[src/rtl/exu_gpr_if.sv]
// EXU GPR interface: two read ports, one write port and a ready flag.
// The execute-unit handlers drive it as master and the register file responds as slave.
interface exu_gpr_if #(
    parameter int unsigned XLEN = 32,
    parameter int unsigned AW   = 5
);
    logic [AW-1:0]   ra1;
    logic [XLEN-1:0] rd1;
    logic [AW-1:0]   ra2;
    logic [XLEN-1:0] rd2;
    logic            wen;
    logic [AW-1:0]   wa;
    logic [XLEN-1:0] wd;
    logic            rdy;

    modport master (
        output ra1, ra2, wen, wa, wd,
        input  rd1, rd2, rdy
    );

    modport slave (
        input  ra1, ra2, wen, wa, wd,
        output rd1, rd2, rdy
    );
endinterface

[src/rtl/exu_gpr_file.sv]
// RV32I general-purpose register file: x0 reads as zero, 2R/1W, optional write-to-read bypass.
// After reset a sequencer zeroes entries 1..31 one per cycle, so the array itself needs no reset.
module exu_gpr_file #(
    parameter int unsigned XLEN       = 32,
    parameter int unsigned AW         = 5,
    parameter bit          BYPASS     = 1'b1,
    parameter bit          INIT_CLEAR = 1'b1
) (
    input  logic      clk,
    input  logic      rst,
    exu_gpr_if.slave  gpr
);
    localparam int unsigned NREG     = 1 << AW;
    localparam logic [AW-1:0] LAST_IDX = AW'(NREG - 1);

    typedef enum logic {CLEAR = 1'b0, RUN = 1'b1} state_e;

    state_e          state_q, state_d;
    logic [AW-1:0]   clr_idx_q, clr_idx_d;
    logic            rdy_q, rdy_d;

    logic            mem_we;
    logic [AW-1:0]   mem_wa;
    logic [XLEN-1:0] mem_wd;
    logic [XLEN-1:0] mem [NREG];

    // State register; only the sequencer state is reset, never the array.
    always_ff @(posedge clk) begin
        if (rst) begin
            if (INIT_CLEAR) begin
                state_q <= CLEAR;
            end else begin
                state_q <= RUN;
            end
            clr_idx_q <= AW'(1);
            rdy_q     <= 1'b0;
        end else begin
            state_q   <= state_d;
            clr_idx_q <= clr_idx_d;
            rdy_q     <= rdy_d;
        end
    end

    // Next-state logic; rdy rises on the edge that clears the last entry.
    always_comb begin
        state_d   = state_q;
        clr_idx_d = clr_idx_q;
        rdy_d     = rdy_q;
        case (state_q)
            CLEAR: begin
                clr_idx_d = clr_idx_q + AW'(1);
                if (clr_idx_q == LAST_IDX) begin
                    state_d = RUN;
                    rdy_d   = 1'b1;
                end
            end
            RUN: begin
                rdy_d = 1'b1;
            end
            default: begin
                state_d = RUN;
            end
        endcase
    end

    // Output logic: array write port selection and combinational read ports.
    always_comb begin
        mem_we  = 1'b0;
        mem_wa  = clr_idx_q;
        mem_wd  = '0;
        gpr.rd1 = '0;
        gpr.rd2 = '0;
        case (state_q)
            CLEAR: begin
                mem_we = !rst;
            end
            RUN: begin
                mem_we = !rst && gpr.wen && (gpr.wa != '0);
                mem_wa = gpr.wa;
                mem_wd = gpr.wd;
                if (gpr.ra1 != '0) begin
                    if (BYPASS && gpr.wen && (gpr.wa == gpr.ra1)) begin
                        gpr.rd1 = gpr.wd;
                    end else begin
                        gpr.rd1 = mem[gpr.ra1];
                    end
                end
                if (gpr.ra2 != '0) begin
                    if (BYPASS && gpr.wen && (gpr.wa == gpr.ra2)) begin
                        gpr.rd2 = gpr.wd;
                    end else begin
                        gpr.rd2 = mem[gpr.ra2];
                    end
                end
            end
            default: begin
                mem_we = 1'b0;
            end
        endcase
    end

    // Storage array without reset.
    always_ff @(posedge clk) begin
        if (mem_we) begin
            mem[mem_wa] <= mem_wd;
        end
    end

    assign gpr.rdy = rdy_q;

endmodule

[src/flat_wrapper.sv]
// flat-port wrapper written by rule: the top's interface ports become plain ports
module exu_gpr_file_flat 
#(
    parameter int unsigned XLEN       = 32,
    parameter int unsigned AW         = 5,
    parameter bit          BYPASS     = 1'b1,
    parameter bit          INIT_CLEAR = 1'b1
)
  (clk, rst, gpr_ra1, gpr_ra2, gpr_wen, gpr_wa, gpr_wd, gpr_rd1, gpr_rd2, gpr_rdy);
  exu_gpr_if #(.XLEN(XLEN), .AW(AW)) gpr_i ();
  input  logic clk;
  input  logic rst;
  input wire logic [$bits(gpr_i.ra1)-1:0] gpr_ra1;
  input wire logic [$bits(gpr_i.ra2)-1:0] gpr_ra2;
  input wire logic [$bits(gpr_i.wen)-1:0] gpr_wen;
  input wire logic [$bits(gpr_i.wa)-1:0] gpr_wa;
  input wire logic [$bits(gpr_i.wd)-1:0] gpr_wd;
  output wire logic [$bits(gpr_i.rd1)-1:0] gpr_rd1;
  output wire logic [$bits(gpr_i.rd2)-1:0] gpr_rd2;
  output wire logic [$bits(gpr_i.rdy)-1:0] gpr_rdy;
  assign gpr_i.ra1 = gpr_ra1;
  assign gpr_i.ra2 = gpr_ra2;
  assign gpr_i.wen = gpr_wen;
  assign gpr_i.wa = gpr_wa;
  assign gpr_i.wd = gpr_wd;
  assign gpr_rd1 = gpr_i.rd1;
  assign gpr_rd2 = gpr_i.rd2;
  assign gpr_rdy = gpr_i.rdy;
  exu_gpr_file #(.XLEN(XLEN), .AW(AW), .BYPASS(BYPASS), .INIT_CLEAR(INIT_CLEAR)) u_core (.clk(clk), .rst(rst), .gpr(gpr_i));
endmodule
[config.mk]
export PLATFORM = asap7
export DESIGN_NAME = exu_gpr_file_flat
export DESIGN_NICKNAME = d
export VERILOG_FILES = /design/src/rtl/exu_gpr_if.sv /design/src/rtl/exu_gpr_file.sv /design/src/flat_wrapper.sv
export SDC_FILE = /design/constraint.sdc
export NUM_CORES = 1
export LEC_CHECK = 0
export BUFFER_PORTS_ARGS = -buffer_cell BUFx2_ASAP7_75t_R
export CAP_MARGIN = 15
export CORE_UTILIZATION = 65
export CORNER = WC
export DETAILED_ROUTE_END_ITERATION = 7
export PLACE_DENSITY_LB_ADDON = 0.05
export SETUP_SLACK_MARGIN = 2.0
export SLEW_MARGIN = 20
export SYNTH_ARGS = -nofsm -noshare
export SYNTH_HDL_FRONTEND = slang
export SYNTH_SLANG_ARGS = --single-unit
export TNS_END_PERCENT = 100
[constraint.sdc]
# times in ps, capacitances in fF
create_clock -name clk -period 950 [get_ports clk]
set_input_delay 190 -clock clk [delete_from_list [all_inputs] [get_ports clk]]
set_output_delay 190 -clock clk [all_outputs]
set_load 10 [all_outputs]
# ---- Word level (Yosys, flattened, before mapping)
# Memory sizes are Yosys's and may differ from the RTL's.
# Cells that the tools add are included.
# Widths: inputs -> output; s select.
dict set report word_totals {
  memories 1
  regBits 7
  inputBits 50
  ramBits 1024
  elab_cells 33
  out_inout_bits 65
}
dict set report classes {
  reduce_logical 8
  n_eq_ne 4
  addsub 1
  n_mux 15
  bitwise_logic 1
}
# name depth word_bits read_ports rd_ports_with_merged_regs write_ports line_no
set memory_table {}
lappend memory_table {u_core.mem 32 32 2 0 1 exu_gpr_file.sv:25} ;# logic [XLEN-1:0] mem [NREG];
# cell count
set ops {}
lappend ops {{$mux 32} 7}
lappend ops {{$reduce_bool 5->1} 3}
lappend ops {{$eq 5x5->1} 2}
lappend ops {{$add 5x1->5 const B} 1}
lappend ops {{$eq 5x5->1 const B} 1}
lappend ops {{$mux 1} 5}
lappend ops {{$mux 5} 1}
lappend ops {{$logic_and 1x1->1} 4}
lappend ops {{$pmux 1 s2} 2}
lappend ops {{$ne 2x1->1 const B} 1}
lappend ops {{$logic_not 1->1} 1}
lappend ops {{$not 1->1} 1}

# ---- Depth between registers and ports, before layout
# Gate-level depths: netlist of run 1.
dict set report logic_depth {
  word_depth 6
  depth_mapped 11
  ltp_nobuf 6
}

# ---- Worst setup path after synthesis of run 1
# Ideal clock, no wire load.
dict set report synth_path {
  path_type {input to output}
  startpoint {input port gpr_ra2[0]}
  endpoint {output port gpr_rd2[11]}
  path_buffers 5
  t_required_ps 760.0
  t_arrival_ps 608.1
  cell_stages 10
  path_slack_ps 151.9
  path_cell_list {BUFx6f > BUFx12f > BUFx3 > BUFx2 > OA211x2 > OR3x1 > AND3x1 > OR4x1 > OA211x2 > BUFx2}
}
dict set report synth_between {
  elab_chain_len 5
  elab_cells_between_ends 7
  classes_between {eq/ne (1); mux (3); reduce/logical (2); memory (1)}
}
# element line_no
set synth_rtl {}
lappend synth_rtl {{start, declared} flat_wrapper.sv:14} ;# input wire logic [$bits(gpr_i.ra2)-1:0] gpr_ra2;
lappend synth_rtl {{branches (longest 3 deep; another with $mem_v2 32x32)} n/a}
lappend synth_rtl {{$mux 32 *} exu_gpr_file.sv:88} ;# if (gpr.ra2 != '0) begin
lappend synth_rtl {{$mux 32 *} exu_gpr_file.sv:73} ;# case (state_q)
lappend synth_rtl {{end, declared} flat_wrapper.sv:19} ;# output wire logic [$bits(gpr_i.rd2)-1:0] gpr_rd2;
# Every way passes the cells marked *.

# ---- Final worst setup path of run 1
dict set report layout_path {
  startpoint {input port gpr_ra2[0]}
  endpoint {output port gpr_rd2[23]}
}
# Same word-level chain as after synthesis.

==> run summary, run 1 <==
Status: complete, no violations
Core Box Area: 0.00134 sq mm
Most common cell after layout, fill and taps aside: NAND2x1
Final ANT Viol Nets: 0
Synth cell types: 31
Max-cap violation count: 0
Critical path capture point type: primary output
WP data arrival: 744 ps
Clock Latency Late Sink: 162 ps
Post-CTS Setup Bufs: 0
Worst min path class: input port to flop
Maximum buffer depth of the clock tree: 3
VDD IR max: 0.00253 V
Htree depth: 2
Hold-fix buffers at CTS: 0
Avg Synthesized Cell Area: 0.122 sq um
Area Overhead vs Synth: 1.18%
Max-slew violation count: 0
Seq cells post-synth: 1031
Final worst-path cycle share: 0.983
Syn Nets: 7266
Placement Cell Area: 861 sq um
Via count of the routed design: 68058
Finished Cell Area: 888 sq um
Cell Count, Final, Fillers Out: 7240
Final setup fails: 0
Power Density: 3200 mW/mm^2
Starting density of the core: 0.656
Clock slew at reported path FFs: 26 ps
Slew @ Worst Pin: 253 ps
Relative slew slack: 0.208
Global route overflow: 0
Critical path type: input port to primary output
First-pass GRT wire length: 35.2 mm
DR WL/cell: 3.42 microns
Gr usage total: 0.192
Peak Freq: 1070 MHz
Static Leak: 11300 nW
Drt pass-1 iters: 4
Layout Nets: 6904
DP Worst Slack: 33.0 ps
PnR worst setup slack: 16.3 ps
Setup tns final: 0 ps
Detailed Route WL: 24.8 mm
Final Core Density: 0.664
Final Skew: 16.6 ps
# diodes: 0
Placer Congestion: 0.604
CTS buffer count: 58
DRC errors left: 0
Die width: 38.8 microns
Vias per std cell: 9.40
Worst Setup Start Kind: input port
Site Rows: 135
Initial detailed-routing violation count: 1643
Cts repair resizes: 0
I/O Pins: 115
CTS tree: done
Worst Path Required: 760 ps
Final hold vios: 0
Placed cells: 7128
Cell area after synthesis: 878 sq um
Pwr Total: 2.84 mW
Vias in the first global route: 56315
Commonest non-fill, non-tap cells in the layout: 1355 x NAND2x1, 1031 x DFFHQNx1, 843 x OA21x2
HPWL Detailed: 14.8 mm
# fillers: 7068
Clk root buf: BUFx8
Largest net degree at the start of global routing: 79
Die Ht: 38.8 microns
Final worst path period need: 934 ps
Sink Count: 1031
Worst-path maximum fanout: 37
Yosys warnings: 1
Fin Hold WS: 73.1 ps
Share of layout cells above drive strength 1: 0.370
Synth Instances: 7216
Port buffer count: 114
RSZ-0062 raised after global routing: no
Register area share after synthesis: 0.342
Die ar.: 0.00150 sq mm
==> worst max-delay path: stages <==
cell     delay, ps
BUFx8           53
XNOR2x2         77
NAND2x1         17
OR4x1           42
BUFx2           96
INVx1           48
OR4x1           62
OA211x2         66
BUFx2           61
==> flip-flops by register name, indices dropped and copies added (netlist names) <==
register / flops
u_core.state_q: 1
u_core.mem: 1024
u_core.clr_idx_q: 5
u_core.gpr.rdy: 1
==> path summary, 6_finish.rpt <==
path              cells after the start               from  slack, ps                 to
setup / recovery                      9         gpr_ra2[0]         16        gpr_rd2[23]
hold / removal                        2                rst         73     u_core.gpr.rdy
setup reg to reg                      7     u_core.state_q        194  u_core.mem[20][1]
hold reg to reg                       1  u_core.mem[0][21]         83  u_core.mem[0][21]
==> area by class of cell <==
class	instances	area, sq um	share of cell area
clock buffers	98	25.7	0.0290
clock inverters	10	1.11	0.00125
inverters	393	17.5	0.0197
multi-input cells	4985	496	0.558
flip-flops and latches	1031	301	0.338
well taps	338	9.86	0.0111
repair buffers	385	37.6	0.0424
==> power breakdown <==
part           total [mW]  switching [mW]  internal (mW)
logic               0.651           0.264          0.380
clock network       0.819           0.367          0.451
registers            1.37           0.131           1.24
==> routing by layer <==
layer | track usage | vias up | wire (microns)
M6 | 0 | 2 | 11
M7 | 0.000778 | - | 11
M5 | 0.0340 | 16 | 693
M2 | 0.452 | 37414 | 7960
M4 | 0.0525 | 574 | 4210
M3 | 0.394 | 6142 | 11900
M1 | - | 23910 | -
==> cell families after synthesis <==
group	count (synthesis)	synth area share
compound gates	2547	0.321
buf+inv	1200	0.0928
flops	1031	0.342
xor+xnor	6	0.00110
simple gates	2432	0.243
==> synth_stat cells, drive strengths merged <==
| library cell | instances | area, sq um |
|---|---|---|
| AO22 | 1 | 0.131 |
| AOI221 | 125 | 25.5 |
| NOR2 | 205 | 18.3 |
| NAND2 | 1355 | 119 |
| AOI22 | 133 | 19.4 |
| XOR2 | 2 | 0.321 |
| AO222 | 1 | 0.175 |
| AO21 | 679 | 59.4 |
| OA31 | 1 | 0.219 |
| OAI21 | 3 | 0.350 |
| OR3 | 291 | 25.5 |
| OR4 | 8 | 0.816 |
| XNOR2 | 4 | 0.642 |
| AND5 | 1 | 0.117 |
| AO32 | 125 | 14.6 |
| OR2 | 5 | 0.437 |
| BUF | 807 | 64.3 |
| AOI21 | 1 | 0.117 |
| OA21 | 843 | 86.0 |
| AND3 | 10 | 0.875 |
| OA211 | 575 | 67.1 |
| INV | 393 | 17.2 |
| OA22 | 60 | 8.75 |
| AND2 | 557 | 48.7 |
| DFFHQN | 1031 | 301 |
No activity file was read; power rests on OpenSTA's default activity.
==> inputs of run 2 (changes only) <==
- CELL_PAD_IN_SITES_DETAIL_PLACEMENT: default -> 0
- CELL_PAD_IN_SITES_GLOBAL_PLACEMENT: default -> 1
- CORE_UTILIZATION: 65 -> 55
==> run 2 against run 1 <==
Net effect: critical path depth is the same; worst hold slack got worse by 5.7 ps; design area rose by 0.33%; maximum frequency shrank 0.72%; setup slack got worse by 6.8 ps; flip-flop and latch count is the same; count of clock-buffer cells in the layout grew 6.
==> run summary, run 2 (synthesized netlist as in run 1, its figures left out) <==
Status: complete, no violations (unchanged)
Clock slew at reported path FFs: 23 ps (was 26 ps)
Commonest non-fill, non-tap cells in the layout: 1355 x NAND2x1, 1030 x DFFHQNx1, 843 x OA21x2 (was 1355 x NAND2x1, 1031 x DFFHQNx1, 843 x OA21x2)
Final setup fails: 0 (unchanged)
Starting density of the core: 0.554 (was 0.656)
CP max stage delay: 85 ps (was 96 ps)
Worst-path maximum fanout: 24 (was 37)
Final Skew: 15.2 ps (was 16.6 ps)
Gr usage total: 0.174 (was 0.192)
Post-CTS Setup Bufs: 0 (unchanged)
Cell Count, Final, Fillers Out: 7302 (was 7240)
Largest net degree at the start of global routing: 77 (was 79)
CP max stage cell: BUFx4f (was BUFx2)
Final hold vios: 0 (unchanged)
# fillers: 8483 (was 7068)
Area Overhead vs Synth: 1.51% (was 1.18%)
Worst Setup Start Kind: input port (unchanged)
Sink Count: 1031 (unchanged)
DR WL/cell: 3.62 microns (was 3.42 microns)
Vias per std cell: 9.31 (was 9.40)
Final worst path period need: 941 ps (was 934 ps)
Clock Latency Late Sink: 161 ps (was 162 ps)
Die Ht: 42.0 microns (was 38.8 microns)
Hold-fix buffers at CTS: 0 (unchanged)
HPWL Detailed: 16.3 mm (was 14.8 mm)
Setup tns final: 0 ps (unchanged)
VDD IR max: 0.00168 V (was 0.00253 V)
Drt pass-1 iters: 4 (unchanged)
RSZ-0062 raised after global routing: no (unchanged)
Final worst-path cycle share: 0.990 (was 0.983)
Power Density: 3180 mW/mm^2 (was 3200 mW/mm^2)
Placer Congestion: 0.588 (was 0.604)
Max FFs per register: 1024 (unchanged)
Final ANT Viol Nets: 0 (unchanged)
CTS buffer count: 60 (was 58)
Initial detailed-routing violation count: 1465 (was 1643)
Port buffer count: 114 (unchanged)
Static Leak: 11300 nW (about the same)
Die ar.: 0.00176 sq mm (was 0.00150 sq mm)
Worst Path Required: 760 ps (about the same)
I/O Pins: 115 (unchanged)
First-pass GRT wire length: 36.9 mm (was 35.2 mm)
Biggest register: u_core.mem (unchanged)
Maximum buffer depth of the clock tree: 3 (unchanged)
Routed M2 length: 9.54 mm (was 7.96 mm)
Max-slew violation count: 0 (unchanged)
Most common cell after layout, fill and taps aside: NAND2x1 (unchanged)
Clk root buf: BUFx8 (unchanged)
Worst min path class: input port to flop (unchanged)
Placed cells: 7188 (was 7128)
Layout Nets: 6936 (was 6904)
# diodes: 0 (unchanged)
Critical path type: input port to primary output (unchanged)
Peak Freq: 1060 MHz (was 1070 MHz)
WP data arrival: 751 ps (was 744 ps)
Cell Chain, Critical Path: BUFx8, INVx4, AO21x1, OR4x1, NAND2x1, BUFx4f, OA22x2, OA211x2, BUFx2 (was BUFx8, XNOR2x2, NAND2x1, OR4x1, BUFx2, INVx1, OR4x1, OA211x2, BUFx2)
Slew @ Worst Pin: 246 ps (was 253 ps)
Htree depth: 2 (unchanged)
Via count of the routed design: 67955 (was 68058)
Biggest regs: u_core.mem: 1024 flops, u_core.clr_idx_q: 5 flops (unchanged)
Die width: 42.0 microns (was 38.8 microns)
M3 WL: 13.0 mm (was 11.9 mm)
Max-cap violation count: 0 (unchanged)
Share of layout cells above drive strength 1: 0.373 (was 0.370)
Critical path capture point type: primary output (unchanged)
Global route overflow: 0 (unchanged)
Site Rows: 147 (was 135)
Core Box Area: 0.00158 sq mm (was 0.00134 sq mm)
Relative slew slack: 0.232 (was 0.208)
Detailed Route WL: 26.5 mm (was 24.8 mm)
M4 routed WL: 3.28 mm (was 4.21 mm)
DRC errors left: 0 (unchanged)
Vias in the first global route: 56079 (was 56315)
CTS tree: done (unchanged)
## run 2: changes by cell type in the layout (fill, tap and decap cells not counted), sizes merged
cell | before | now
BUF | 483 | 519
CKINVDC | 1 | 0
INV | 402 | 399
## run 2: what timing repair did
| item | 4_1_cts | 5_1_grt |
|---|---|---|
| endpoints found under the setup margin | 0 | 24 |
| gates resized for setup | 0 | 6 |
| hold endpoints to repair | 0 | 0 |
## run 2: worst paths after layout
kind	to	from	cells after the start	slack, ps
worst min register to register	u_core.gpr.rdy	u_core.gpr.rdy	1	80
worst max-delay path	gpr_rd1[7]	gpr_ra1[0]	9	9
worst min-delay path	u_core.gpr.rdy	rst	2	67
worst max register to register	u_core.mem[9][12]	u_core.state_q	6	243
## run 2: critical path: cells and delay by family
family | cells | cell delay [ps]
buffers and inverters | 4 | 243
AOI/OAI and AO/OA | 3 | 161
and+or+nand+nor | 2 | 111
## run 2: metal layers
metal	share of wire	track usage
M5	0.022	0.0254
M2	0.36	0.411
M4	0.12	0.0410
M7	0.00034	0.000502
M6	0.00045	0
M3	0.49	0.366
## run 2: where the power goes
part           total [mW]  switching (mW)  internal, mW
Combinational       0.655           0.267         0.381
Clock               0.808           0.369         0.439
Sequential           1.37           0.130          1.24
Total                2.83           0.766          2.06
## run 2: area by class of cell
class	count	area (sq um)	share of cell area
sequential	1031	301	0.337
inverter	393	17.5	0.0197
clock buffer	104	25.5	0.0286
tap	368	10.7	0.0120
multi-input combinational	4985	496	0.556
timing repair buffer	415	40.5	0.0454
clock inverter	6	0.510	0.000573
## run 2: metrics by stage
stage | setup slack [ps] | hold WS (ps) | util | instance area (sq um) | power (mW)
floorplan | 152 | 76.2 | - | 878 | 1.97
global placement | 0.422 | 79.7 | 0.545 | 863 | 2.04
detailed placement | 6.86 | 80.1 | 0.546 | 864 | 2.05
CTS | 2.11 | 55.6 | 0.562 | 890 | 2.82
global route | 4.97 | 59.0 | 0.563 | 891 | 2.90
finish | 9.50 | 67.5 | 0.563 | 891 | 2.83
==> inputs of run 3 (changes only) <==
- CORE_UTILIZATION: 55 -> 51
- clock period: 950 -> 1075 ps (I/O delays scaled with it)
==> run 3 against run 2 <==
Net effect: register-to-register slack worse by 55 ps; core utilization is 4.5 points lower; wire length is 0.97% higher; clock skew is 2.7 ps higher; sequential power is 12% lower; power is 12% lower; design area is 0.56% lower; cell count is 0.44% lower; count of clock-buffer cells in the layout is 8 lower; critical endpoint is now gpr_rd1[11].
==> run summary, run 3 (synthesized netlist as in run 1, its figures left out) <==
Via count of the routed design: 67881 (was 67955)
CP max stage cell: AO32x1 (was BUFx4f)
Detailed Route WL: 26.7 mm (was 26.5 mm)
Final worst path period need: 1029 ps
Global route overflow: 0 (unchanged)
Worst setup path start: gpr_ra1[0] (unchanged)
RSZ-0062 raised after global routing: no (unchanged)
DR WL/cell: 3.68 microns (was 3.62 microns)
WP data arrival: 814 ps (was 751 ps)
CP max stage delay: 83 ps (was 85 ps)
Final setup fails: 0 (unchanged)
Initial detailed-routing violation count: 1432 (was 1465)
Max-cap violation count: 0 (unchanged)
Worst min path class: flop to flop (was input port to flop)
Die width: 43.5 microns (was 42.0 microns)
Core Box Area: 0.00171 sq mm (was 0.00158 sq mm)
Biggest regs: u_core.mem: 1024 flops, u_core.clr_idx_q: 5 flops (unchanged)
Max-slew violation count: 0 (unchanged)
Relative slew slack: 0.177 (was 0.232)
Share of layout cells above drive strength 1: 0.369 (was 0.373)
Cell Chain, Critical Path: BUFx8, INVx4, BUFx6f, AO21x1, AOI221x1, AO32x1, OA22x2, OA211x2, BUFx2 (was BUFx8, INVx4, AO21x1, OR4x1, NAND2x1, BUFx4f, OA22x2, OA211x2, BUFx2)
Final hold vios: 0 (unchanged)
Area Overhead vs Synth: 0.943% (was 1.51%)
Final worst-path cycle share: 0.957
Clock Latency Late Sink: 170 ps (was 161 ps)
FF-to-FF Start: u_core.state_q (unchanged)
Commonest non-fill, non-tap cells in the layout: 1355 x NAND2x1, 1031 x DFFHQNx1, 844 x OA21x2 (was 1355 x NAND2x1, 1030 x DFFHQNx1, 843 x OA21x2)
Maximum buffer depth of the clock tree: 3 (unchanged)
Power Density: 2820 mW/mm^2 (was 3180 mW/mm^2)
Critical path type: input port to primary output (unchanged)
I/O Pins: 115 (unchanged)
CTS buffer count: 61 (was 60)
Drt pass-1 iters: 7 (was 4)
Final ANT Viol Nets: 0 (unchanged)
Starting density of the core: 0.513 (was 0.554)
Gr usage total: 0.162 (was 0.174)
Vias per std cell: 9.34 (was 9.31)
Clock slew at reported path FFs: 25 ps (was 23 ps)
Slew @ Worst Pin: 263 ps (was 246 ps)
Layout Nets: 6887 (was 6936)
Fin Hold WS: 80.0 ps (was 67.5 ps)
Die Ht: 43.5 microns (was 42.0 microns)
# diodes: 0 (unchanged)
Final Skew: 17.9 ps (was 15.2 ps)
Die ar.: 0.00189 sq mm (was 0.00176 sq mm)
Placer Congestion: 0.582 (was 0.588)
Port buffer count: 114 (unchanged)
Biggest register: u_core.mem (unchanged)
# fillers: 9071 (was 8483)
DRC errors left: 0 (unchanged)
VDD IR max: 0.00139 V (was 0.00168 V)
Max FFs per register: 1024 (unchanged)
CTS tree: done (unchanged)
HPWL Detailed: 16.2 mm (was 16.3 mm)
Htree depth: 2 (unchanged)
Site Rows: 153 (was 147)
Worst Setup Start Kind: input port (unchanged)
Critical path capture point type: primary output (unchanged)
Min-delay src: u_core.gpr.rdy (was rst)
Worst-path maximum fanout: 44 (was 24)
First-pass GRT wire length: 37.0 mm (was 36.9 mm)
Worst Path Required: 860 ps (was 760 ps)
Clk root buf: BUFx8 (unchanged)
Most common cell after layout, fill and taps aside: NAND2x1 (unchanged)
Post-CTS Setup Bufs: 0 (unchanged)
Status: complete, no violations (unchanged)
Peak Freq: 972 MHz
Sink Count: 1031 (unchanged)
Largest net degree at the start of global routing: 74 (was 77)
Hold-fix buffers at CTS: 0 (unchanged)
Cts repair resizes: 0 (unchanged)
Setup tns final: 0 ps (unchanged)
Vias in the first global route: 54735 (was 56079)
Static Leak: 11200 nW (was 11300 nW)
==> run 3: layer usage <==
layer / track usage / vias to the layer above / routed length, microns
M3: 0.330 / 4617 / 12800
M2: 0.401 / 39060 / 10500
M6: 0 / 0 / 4
M5: 0.0165 / 6 / 376
M4: 0.0391 / 318 / 3070
M7: 0 / - / 0
M1: - / 23880 / -
==> run 3: path summary, 6_finish.rpt <==
kind	cells after the start	slack, ps	to
setup reg to reg	8	188	u_core.mem[23][14]
hold reg to reg	1	80	u_core.gpr.rdy
hold / removal	1	80	u_core.gpr.rdy
setup / recovery	9	46	gpr_rd1[11]
==> run 3: where the power goes <==
part	total [mW]	switching, mW	internal (mW)
clock network	0.713	0.333	0.380
registers	1.21	0.114	1.09
logic	0.577	0.236	0.334
total	2.50	0.683	1.81
==> run 3: critical path: cells and delay by family <==
kind | cells | cell delay (ps)
buf+inv | 4 | 268
compound gates | 5 | 265
==> run 3: layout make-up <==
| class | count | area (sq um) | area share |
|---|---|---|---|
| Clock buffer | 96 | 24.5 | 0.0276 |
| Clock inverter | 17 | 1.40 | 0.00158 |
| Inverter | 393 | 17.5 | 0.0197 |
| Multi-Input combinational cell | 4986 | 496 | 0.560 |
| Sequential cell | 1031 | 301 | 0.339 |
| Tap cell | 383 | 11.2 | 0.0126 |
| Timing Repair Buffer | 364 | 35.1 | 0.0396 |
==> run 3: through the flow <==
step / utilization / cell area, sq um / cells / power (mW) / setup slack [ps]
finish: 0.518 / 886 / 7270 / 2.50 / 45.9
global route: 0.518 / 886 / 7270 / 2.56 / 36.0
CTS: 0.517 / 885 / 7265 / 2.50 / 31.8
detailed placement: 0.502 / 859 / 7152 / 1.81 / 78.9
global placement: 0.502 / 859 / 7146 / 1.81 / 75.6
floorplan: - / 878 / 7216 / 1.75 / 227
